$ cat src/rtl/writeback_unit.sv
// writeback_unit: retire stage behind the MSP430 function unit. It commits results to
// the register file or data memory and merges Z/V/N/C into SR.
`default_nettype none

module writeback_unit #(
    parameter int SR_REG = 2,
    parameter int CG_REG = 3,
    parameter int PC_REG = 0
) (
    input  logic        MCLK,
    input  logic        RESETn,
    input  logic        ex_valid,
    output logic        ex_ready,
    input  logic [15:0] IW,
    input  logic [15:0] result,
    input  logic [3:0]  flags_in,
    input  logic [15:0] sr_in,
    input  logic [3:0]  dst_reg,
    input  logic        dst_is_mem,
    input  logic [15:0] dst_addr,
    output logic        rf_we,
    output logic [3:0]  rf_addr,
    output logic [15:0] rf_data,
    output logic        sr_we,
    output logic [15:0] sr_data,
    output logic        mem_req,
    output logic [15:0] mem_addr,
    output logic [15:0] mem_wdata,
    output logic [1:0]  mem_be,
    input  logic        mem_ready,
    output logic        wb_done,
    output logic        illegal
);

    typedef enum logic [1:0] {
        S_IDLE = 2'd0,
        S_WB   = 2'd1,
        S_MEM  = 2'd2
    } state_t;

    state_t      state_q, state_d;
    logic [15:6] iw_q;
    logic [15:0] result_q;
    logic [3:0]  flags_q;
    logic [15:0] sr_q;
    logic [3:0]  dst_reg_q;
    logic        dst_mem_q;
    logic [15:0] dst_addr_q;

    always_ff @(posedge MCLK or negedge RESETn) begin
        if (!RESETn) begin
            state_q <= S_IDLE;
        end else begin
            state_q <= state_d;
        end
    end

    always_ff @(posedge MCLK or negedge RESETn) begin
        if (!RESETn) begin
            iw_q       <= '0;
            result_q   <= '0;
            flags_q    <= '0;
            sr_q       <= '0;
            dst_reg_q  <= '0;
            dst_mem_q  <= 1'b0;
            dst_addr_q <= '0;
        end else if (state_q == S_IDLE && ex_valid) begin
            iw_q       <= IW[15:6];
            result_q   <= result;
            flags_q    <= flags_in;
            sr_q       <= sr_in;
            dst_reg_q  <= dst_reg;
            dst_mem_q  <= dst_is_mem;
            dst_addr_q <= dst_addr;
        end
    end

    // Instruction class decode from the latched IW
    logic is_jump, is_fmt1, is_fmt2, is_byte;
    logic flag_op, suppress, dst_only, illegal_op;
    logic writes, reg_wr, mem_wr, sr_override;

    assign is_jump = (iw_q[15:13] == 3'b001);
    assign is_fmt1 = (iw_q[15:14] != 2'b00);
    assign is_fmt2 = (iw_q[15:10] == 6'b000100);
    assign is_byte = iw_q[6];

    always_comb begin
        flag_op  = 1'b0;
        suppress = 1'b0;
        dst_only = 1'b0;
        if (is_fmt1) begin
            case (iw_q[15:12])
                4'h4, 4'hC, 4'hD:                         dst_only = 1'b1;
                4'h5, 4'h6, 4'h7, 4'h8, 4'hA, 4'hE, 4'hF: flag_op  = 1'b1;
                4'h9, 4'hB: begin
                    flag_op  = 1'b1;
                    suppress = 1'b1;
                end
                default: ;
            endcase
        end else if (is_fmt2) begin
            case (iw_q[9:7])
                3'b000, 3'b010: flag_op  = 1'b1;        // RRC, RRA
                3'b011:         flag_op  = !is_byte;    // SXT has no byte form
                3'b001:         dst_only = !is_byte;    // SWPB
                3'b100:         dst_only = 1'b1;        // PUSH
                3'b101:         dst_only = !is_byte;    // CALL
                default: ;
            endcase
        end
    end

    assign illegal_op  = !(is_jump || flag_op || dst_only);
    assign writes      = !is_jump && (dst_only || (flag_op && !suppress));
    assign mem_wr      = writes && dst_mem_q;
    assign reg_wr      = writes && !dst_mem_q;
    assign sr_override = flag_op && reg_wr && (dst_reg_q == 4'(SR_REG));

    logic [15:0] sr_merged, mem_addr_w, mem_wdata_w;
    logic [1:0]  mem_be_w;

    // flags_q is {Z,V,N,C}; SR keeps C at bit 0, Z at 1, N at 2, V at 8
    always_comb begin
        sr_merged    = sr_q;
        sr_merged[0] = flags_q[0];
        sr_merged[1] = flags_q[3];
        sr_merged[2] = flags_q[1];
        sr_merged[8] = flags_q[2];
    end

    assign mem_addr_w  = is_byte ? dst_addr_q : {dst_addr_q[15:1], 1'b0};
    assign mem_wdata_w = is_byte ? {result_q[7:0], result_q[7:0]} : result_q;
    assign mem_be_w    = is_byte ? (dst_addr_q[0] ? 2'b10 : 2'b01) : 2'b11;

    always_comb begin
        state_d   = state_q;
        ex_ready  = 1'b0;
        rf_we     = 1'b0;
        rf_addr   = '0;
        rf_data   = '0;
        sr_we     = 1'b0;
        sr_data   = '0;
        mem_req   = 1'b0;
        mem_addr  = '0;
        mem_wdata = '0;
        mem_be    = '0;
        wb_done   = 1'b0;
        illegal   = 1'b0;
        case (state_q)
            S_IDLE: begin
                ex_ready = 1'b1;
                if (ex_valid) state_d = S_WB;
            end
            S_WB: begin
                rf_we   = is_jump || (reg_wr && (dst_reg_q != 4'(CG_REG)));
                rf_addr = is_jump ? 4'(PC_REG) : dst_reg_q;
                rf_data = result_q;
                sr_we   = flag_op;
                sr_data = sr_override ? result_q : sr_merged;
                illegal = illegal_op;
                if (mem_wr) begin
                    // Request goes out now, but the handshake only completes in MEM
                    mem_req   = 1'b1;
                    mem_addr  = mem_addr_w;
                    mem_wdata = mem_wdata_w;
                    mem_be    = mem_be_w;
                    state_d   = S_MEM;
                end else begin
                    wb_done = 1'b1;
                    state_d = S_IDLE;
                end
            end
            S_MEM: begin
                mem_req   = 1'b1;
                mem_addr  = mem_addr_w;
                mem_wdata = mem_wdata_w;
                mem_be    = mem_be_w;
                if (mem_ready) begin
                    wb_done = 1'b1;
                    state_d = S_IDLE;
                end
            end
            default: state_d = S_IDLE;
        endcase
    end

endmodule

`default_nettype wire

$ cat config.mk
export PLATFORM = ihp-sg13g2
export DESIGN_NAME = writeback_unit
export DESIGN_NICKNAME = d
export VERILOG_FILES = /design/src/rtl/writeback_unit.sv
export SDC_FILE = /design/constraint.sdc
export NUM_CORES = 1
export LEC_CHECK = 0
export BUFFER_PORTS_ARGS = -buffer_cell sg13g2_buf_1
export CORE_UTILIZATION = 56
export CTS_CLUSTER_SIZE = 5
export DETAILED_ROUTE_END_ITERATION = 10
export PLACE_DENSITY = 0.89
export SYNTH_ARGS = -nofsm -noshare
export SYNTH_HDL_FRONTEND = slang
export SYNTH_SLANG_ARGS = --single-unit
$ cat constraint.sdc
create_clock -name MCLK -period 1.8 [get_ports MCLK]
set_input_delay 0.09 -clock MCLK [delete_from_list [all_inputs] [get_ports MCLK]]
set_output_delay 0.09 -clock MCLK [all_outputs]
set_load 0.05 [all_outputs]
* Yosys cells after proc, flatten, opt, wreduce, memory -nomap -nowiden
Cells that the tools add are included.
Word-level totals: register bits after elaboration 69, bits of input ports 77, output and inout port bits 76, logic and storage cells 97
Cells by class: eq/ne operators 25, multiplexer cells 38, reductions and logical operators 26
Operators by type and width (number):
- $mux 16 | 6
- $pmux 16 s2 | 2
- $eq 4x4->1 const B | 8
- $eq 4x3->1 const B | 4
- $mux 1 | 16
- $mux 2 | 6
- $reduce_or 9->1 | 1
- $logic_and 1x1->1 | 8
- $mux 4 | 2
- $pmux 1 s2 | 4
- $eq 3x1->1 const B | 2
- $eq 3x2->1 const B | 2
- $eq 3x3->1 const B | 2
- $eq 6x3->1 const B | 1
- $pmux 2 s3 | 1
- $reduce_or 2->1 | 3
- $logic_not 1->1 | 5
- $eq 4x2->1 const B | 1
- $logic_or 1x1->1 | 4
- $ne 2x2->1 const B | 2
- $ne 4x2->1 const B | 1
- $pmux 2 s2 | 1
- $logic_not 3->1 | 1
- $reduce_or 3->1 | 1
- 5 further kinds | 5

* Longest topological paths before layout
Gate-level depths: netlist (run 1).
word-level depth 13, gate-level depth with buffers 8, mapped depth without buffers 5

* Least setup slack after synthesis (run 1)
No wires, ideal clock.
kind register -> output, from register iw_q[15] in the netlist's numbering, to output port mem_addr[0], arrival 1387 ps, data required time 1710 ps, path slack 323 ps, cell stages (with the launch flop) 8, path buffers 2, cells stage by stage dfrbpq_1 -> buf_8 -> nor2_2 -> nand4_1 -> o21ai_1 -> a21oi_2 -> buf_8 -> nor3_1
Between the ends: longest elaborated chain between the ends 11, elaborated cells between the ends (all ways) 34, those cells by class eq/ne: 14; mux: 10; reduce/logical: 10
RTL lines:
- from (decl) | line 42 | logic [15:6] iw_q;
- from (signal assigned) | line 68 | iw_q <= IW[15:6];
- parallel branches: the longest is 7 deep, another holds $reduce_or 9->1
- $logic_and 1x1->1 * | line 115 | assign writes = !is_jump && (dst_only || (flag_op && !suppress));
- $logic_and 1x1->1 * | line 116 | assign mem_wr = writes && dst_mem_q;
- $mux 16 * | line 162 | if (mem_wr) begin
- $pmux 16 s2 * | line 150 | case (state_q)
- to (decl) | line 27 | output logic [15:0] mem_addr,
Every way passes the cells marked *.

* Worst setup path in the final report (run 1)
from register iw_q[13] in the netlist's numbering, to output port rf_we
Between the ends: longest elaborated chain between the ends 12, elaborated cells between the ends (all ways) 34, those cells by class eq/ne: 14; mux: 9; reduce/logical: 11
RTL lines:
- parallel branches: the longest is 10 deep, another holds $reduce_or 9->1
- $logic_or 1x1->1 * | line 156 | rf_we = is_jump || (reg_wr && (dst_reg_q != 4'(CG_REG)));
- $mux 1 * | line 150
- to (decl) | line 21 | output logic rf_we,
Marks and branches as above.

==> results.py, run 1 <==
metrics = {
    "yosys": {
        "yosys.area.top_type_share_pct": 45.93,
        "muxShareOfSynthArea_pct": 16.49,
        "synth_cells": 395,
        "syn_area_per_cell_um2": 17.55,
        "synth_fp_nets": 472,
        "synth_ff_type": "dfrbpq_1",
        "netlist_top_cells_area": "dfrbpq_1 (46%), mux2_1 (16%), nor2_1 (4.3%), nor2b_2 (4.2%), and2_1 (4.1%)",
        "synth-xor-area-share_pct": 0,
        "synth_compound_area_share_pct": 5.836,
        "syn_area_um2": 6933,
        "synth-seq-cells": 65,
        "yosysTopAreaCell": "dfrbpq_1",
        "ys_seq_area_share_pct": 45.93,
        "synth-simple-area-share_pct": 25.23,
        "synth_warnings": 1,
        "synth.distinct_cells": 26,
        "synth_comb_area_leader": "simple AND/OR/NAND/NOR gates",
    },
    "timing": {
        "worst_pin_slew_ns": 0.3387,
        "max_slew_margin_pct": 86.49,
        "min_period_over_period_pct": 94.97,
        "fmax_mhz": 585.0,
        "skew_ns": 0.004537,
        "drv_fanout": 1,
        "setup_violations": 0,
        "drv_slew": 0,
        "hold_violations": 0,
        "hold_ws_ns": 0.1095,
        "fin_crit_ns": 1.710,
    },
    "run_status": {
        "outcome": "finished with violations",
        "failed_checks": "fanout limit",
    },
    "clock_tree": {
        "clock_latency_ns": 0.33,
        "cts_max_level": 4,
        "cts_made_buffers": 17,
        "path_clk_slew_ns": 0.03,
        "cts_tree": "done",
        "cts_root_buffer": "buf_4",
        "cts.sinks": 65,
        "clk_path_buf_depth": 2,
    },
    "routing": {
        "drc_errors": 0,
        "postRouteAntennaNets": 0,
        "wl_per_cell_um": 29.21,
        "totalWireLength_mm": 19.60,
        "drt_iter0_drc": 306,
        "num_vias": 3968,
        "routed_via_density": 5.914,
        "drtPass1Iterations": 4,
    },
    "worst_setup_path": {
        "endpoint_kind": "output pin",
        "cp.arrival_ns": 1.62,
        "cp.required_ns": 1.71,
        "rr_endpoint": "result_q[2]$_DFFE_PN0P_",
        "critPathLaunchType": "flip-flop",
        "path_class": "flip-flop to output pin",
        "crit_path_max_fanout": 7,
        "rr_worst_depth": 5,
        "crit_path_start": "iw_q[13]$_DFFE_PN0P_",
        "r2r_start": "state_q[1]$_DFFE_PN0P_",
        "cp-endpoint": "rf_we",
        "r2r_setup_slack_ns": 0.52,
    },
    "power_and_ir_drop": {
        "vdd_ir_drop_max_uv": 16590,
        "p_leak_nw": 243.5,
        "power.density_cell_area_nw_per_um2": 935.2,
    },
    "finish": {
        "drive_gt1_share_pct": 16.69,
        "area_growth_pct": 42.58,
        "n_antenna_cell": 0,
        "layout.cells.non_filler": 671,
        "mostFrequentLayoutCell": "buf_1",
        "layout_common_cells": "buf_1 (156), dlygate4sd3_1 (64), mux2_1 (63), dfrbpq_1 (61), nor2_1 (40)",
        "finalNetCount": 735,
    },
    "die": {
        "dieArea_um2": 21390,
        "tap_cells": 0,
        "io_pins": 153,
        "start_util_pct": 57.04,
        "die_x_um": 146.3,
        "die_y_um": 146.3,
        "core_um2": 12150,
        "num_rows": 29,
    },
    "global_routing": {
        "grt_start_max_net_pins": 17,
        "grt_pass1_vias": 3895,
        "antenna_found_initial": 0,
        "grt_pass1_wl_mm": 28.74,
        "grt_usage_pct": 12.01,
        "grt.overflow.total": 0,
    },
    "flow_run": {
        "drv_cap": 0,
    },
    "placement": {
        "portBuffers": 142,
        "dp_cells": 561,
        "dpl.hpwl_mm": 13.05,
        "gp_congestion": 0.5298,
    },
    "hold_path": {
        "hold_class": "input pin to asynchronous set/reset pin",
    },
}
worst max-delay path, cell delays in order, from the launching register on:
cell,delay (ns)
dfrbpq_2,0.23
nor2_2,0.10
and4_1,0.19
a21o_1,0.19
buf_1,0.17
a22oi_1,0.09
nor2_1,0.08
buf_1,0.24
synthesized netlist by cell type (4+ instances only):
library cell / count
a21o_1: 4
nand2b_1: 22
mux2_1: 63
a21oi_1: 30
nand3_1: 18
nand2_1: 20
dfrbpq_1: 65
and2_1: 31
nor2_1: 41
nor2_2: 7
nor2b_1: 4
buf_4: 4
nand4_1: 17
inv_1: 7
buf_1: 18
nor2b_2: 23
per-layer routing:
layer / up-vias / wire [µm] / GRT usage (%) / share of wire (%)
Metal1: 1938 / - / - / -
Metal4: 2 / 1011 / 0.2159 / 5.2
Metal5: - / 1 / 0 / 0.0051
Metal2: 1866 / 10960 / 34.03 / 56
Metal3: 162 / 7622 / 16.09 / 39
state kept, by name, summed over array words and instances, names as in the netlist:
name and count:
dst_addr_q 16, result_q 16, sr_q 12, iw_q 10, dst_reg_q 4, flags_q 4, state_q 2, dst_mem_q 1
stage by stage:
stage	total power (W)	util [%]	setup slack, ns	area [µm²]	TNS [ns]
2_1_floorplan	0.006646	-	0.3231	6933	0
3_3_place_gp	0.007494	66.92	0.2668	8134	0
3_5_place_dp	0.007633	66.92	0.2252	8134	0
4_1_cts	0.008997	80.24	0.004347	9752	0
5_1_grt	0.009676	81.33	-0.05660	9885	-0.2651
6_report	0.009244	81.33	0.09048	9885	0
area by class of cell:
type                       instances  area [µm²]
clock buffer                      17       391.9
clock inverter                    15       81.65
fill                             421        2270
inverter                           7       38.10
multi-input combinational        293        3308
sequential                        65        3192
timing repair buffer             274        2874
how the worst min path moves through the flow:
stage	to	slack [ns]	cells past startpoint
final	flags_q[2]$_DFFE_PN0P_	0.11	1
after global routing	flags_q[0]$_DFFE_PN0P_	0.09	1
after CTS	flags_q[3]$_DFFE_PN0P_	0.08	1
after detailed placement	result_q[5]$_DFFE_PN0P_	0.28	2
after global placement	iw_q[13]$_DFFE_PN0P_	0.28	2
after floorplan	dst_addr_q[0]$_DFFE_PN0P_	0.19	0
report_power, final:
group | switching (W) | internal (W)
registers | 0.000424 | 0.00294
logic | 0.00285 | 0.00189
clock network | 0.000447 | 0.000694
total | 0.00372 | 0.00552
cell families after synthesis:
logic type | Yosys count
buf+inv | 37
mux | 63
compound gates | 41
simple gates | 189
flops | 65
what timing repair did:
action | in CTS | in global routing
resized for setup | 12 | 32
pin swaps | 4 | 6
hold buffers | 64 | 0
setup buffers | 8 | 6
hold endpoints to repair | 64 | 0
setup endpoints to repair | 47 | 52
Power figures use the tool's default switching activity.
==> inputs of run 2 (changes only) <==
Settings changed: CORE_UTILIZATION 56 to 52, PLACE_DENSITY 0.89 to 0.83.
Clock period 1.8 ns to 1.75 ns, I/O delays scaled along.
==> run 2 against run 1 <==
The run still ends with fanout limit unresolved. Total power grew 6.2%. Sequential power grew 2%. Critical path type unchanged. Clock power is essentially flat. Die area grew 5.8%. Sequential cell count is the same. Largest cell class unchanged. Largest power group unchanged.
==> results.py, run 2 (synthesized netlist as in run 1, its figures left out) <==
metrics = {
    "timing": {
        "worst_pin_slew_ns": 0.2588,
        "skew_ns": 0.003043,
        "drv_fanout": 1,
        "drv_slew": 0,
        "min_period_over_period_pct": 94.14,
        "fmax_mhz": 607.0,
        "fin_tns_setup_ns": 0,
        "fin_crit_ns": 1.647,
        "setup_violations": 0,
        "max_slew_margin_pct": 89.68,
        "hold_ws_ns": 0.1566,
        "hold_violations": 0,
    },
    "flow_run": {
        "drv_cap": 0,
    },
    "worst_setup_path": {
        "endpoint_kind": "output pin",
        "rr_endpoint": "iw_q[9]$_DFFE_PN0P_",
        "critPathLaunchType": "flip-flop",
        "crit_path_start": "iw_q[12]$_DFFE_PN0P_",
        "cp.required_ns": 1.66,
        "r2r_setup_slack_ns": 0.55,
        "path_class": "flip-flop to output pin",
        "crit_path_max_fanout": 6,
        "cp-endpoint": "mem_wdata[10]",
        "cp.arrival_ns": 1.56,
        "rr_worst_depth": 5,
        "r2r_start": "state_q[1]$_DFFE_PN0P_",
    },
    "finish": {
        "mostFrequentLayoutCell": "buf_1",
        "finalNetCount": 728,
        "n_antenna_cell": 0,
        "fillers": 493,
        "finalInstanceArea_um2": 10220,
        "multi_input_area_um2": 3309,
        "layout_common_cells": "buf_1 (129), dlygate4sd3_1 (65), mux2_1 (63), dfrbpq_1 (61), buf_8 (51)",
        "seqCellArea_um2": 3192,
        "area_growth_pct": 47.40,
        "top_regs": "dst_addr_q x16, result_q x16, sr_q x12",
        "drive_gt1_share_pct": 19.88,
    },
    "global_routing": {
        "grt_usage_pct": 10.67,
        "grt_pass1_vias": 3896,
        "grt_pass1_wl_mm": 27.30,
        "grt_start_max_net_pins": 17,
        "antenna_found_initial": 0,
        "grt.overflow.total": 0,
    },
    "routing": {
        "routed_via_density": 5.643,
        "wl_metal3_mm": 7.226,
        "totalWireLength_mm": 18.02,
        "drt_iter0_drc": 219,
        "num_vias": 3747,
        "metal4_length_um": 589,
        "drtPass1Iterations": 4,
        "postRouteAntennaNets": 0,
        "wl_per_cell_um": 27.14,
        "wl_metal2_mm": 10.20,
        "drc_errors": 0,
    },
    "hold_path": {
        "hold_class": "input pin to flip-flop",
        "hp-start": "ex_valid",
    },
    "die": {
        "num_rows": 30,
        "start_util_pct": 53.07,
        "io_pins": 153,
        "dieArea_um2": 22640,
        "core_um2": 13060,
        "tap_cells": 0,
        "die_x_um": 150.5,
        "die_y_um": 150.5,
    },
    "power_and_ir_drop": {
        "vdd_ir_drop_max_uv": 12430,
        "finalPower_w": 0.009818,
        "p_leak_nw": 289.2,
        "power.density_cell_area_nw_per_um2": 960.8,
    },
    "clock_tree": {
        "clk_path_buf_depth": 2,
        "cts.sinks": 65,
        "cts_max_level": 4,
        "cts_made_buffers": 17,
        "clock_latency_ns": 0.32,
        "cts_tree": "done",
        "cts_root_buffer": "buf_4",
        "path_clk_slew_ns": 0.03,
    },
    "placement": {
        "gp_congestion": 0.5391,
        "portBuffers": 142,
        "dpl.hpwl_mm": 13.22,
        "place_area_um2": 8355,
    },
    "run_status": {
        "outcome": "finished with violations",
        "failed_checks": "fanout limit",
    },
}
-- run 2: report_power, final --
| group | internal (W) | switching [W] | total, W |
|---|---|---|---|
| Combinational | 0.00232 | 0.00291 | 0.00523 |
| Sequential | 0.00302 | 0.000407 | 0.00343 |
| Clock | 0.000713 | 0.000441 | 0.00115 |
| Total | 0.00606 | 0.00376 | 0.00982 |
-- run 2: worst min-delay path by stage --
stage	endpoint	slack, ns	depth (start not counted)
after floorplan	dst_addr_q[0]$_DFFE_PN0P_	0.18	0
after global placement	iw_q[14]$_DFFE_PN0P_	0.28	2
after detailed placement	iw_q[10]$_DFFE_PN0P_	0.28	2
after CTS	dst_reg_q[3]$_DFFE_PN0P_	0.007	1
after global routing	result_q[15]$_DFFE_PN0P_	0.17	3
final	result_q[15]$_DFFE_PN0P_	0.16	3
-- run 2: cell type report --
cell class                      count  area share (%)
Multi-Input combinational cell    293           32.39
Clock inverter                     15          0.7990
Clock buffer                       17           3.835
Inverter                            7          0.3729
Sequential cell                    65           31.23
Timing Repair Buffer              267           31.37
-- run 2: worst max-delay path: stages (launching register included) --
cell and delay [ns]:
dfrbpq_2 0.21, nor2b_2 0.13, nand4_1 0.12, o21ai_1 0.18, a21oi_2 0.10, buf_8 0.10, buf_8 0.08, buf_2 0.11
nor2_2 0.09, buf_8 0.10
-- run 2: metrics by stage --
step           worst slack (ns)  utilization [%]  std cells
6_report                 0.1026            78.22        664
3_3_place_gp             0.2527            63.90        558
4_1_cts                0.003466            76.15        658
5_1_grt                -0.01268            78.22        664
3_5_place_dp             0.2005            63.96        559
2_1_floorplan            0.2756                -        395
-- run 2: per-layer routing --
layer / GRT usage, % / part of all wire, % / vias to the layer above
Metal3: 15.29 / 40 / 108
Metal2: 28.80 / 57 / 1717
Metal4: 0.1427 / 3.3 / 4
Metal1: - / - / 1918
Metal5: 0 / 0.0055 / -
-- run 2: what timing repair did --
| action | in CTS | in global routing |
|---|---|---|
| endpoints found under the hold margin | 64 | 3 |
| pin swaps | 3 | 13 |
| hold buffers | 64 | 1 |
| setup endpoints to repair | 42 | 43 |
| gates resized for setup | 23 | 45 |
| setup buffers | 3 | 5 |
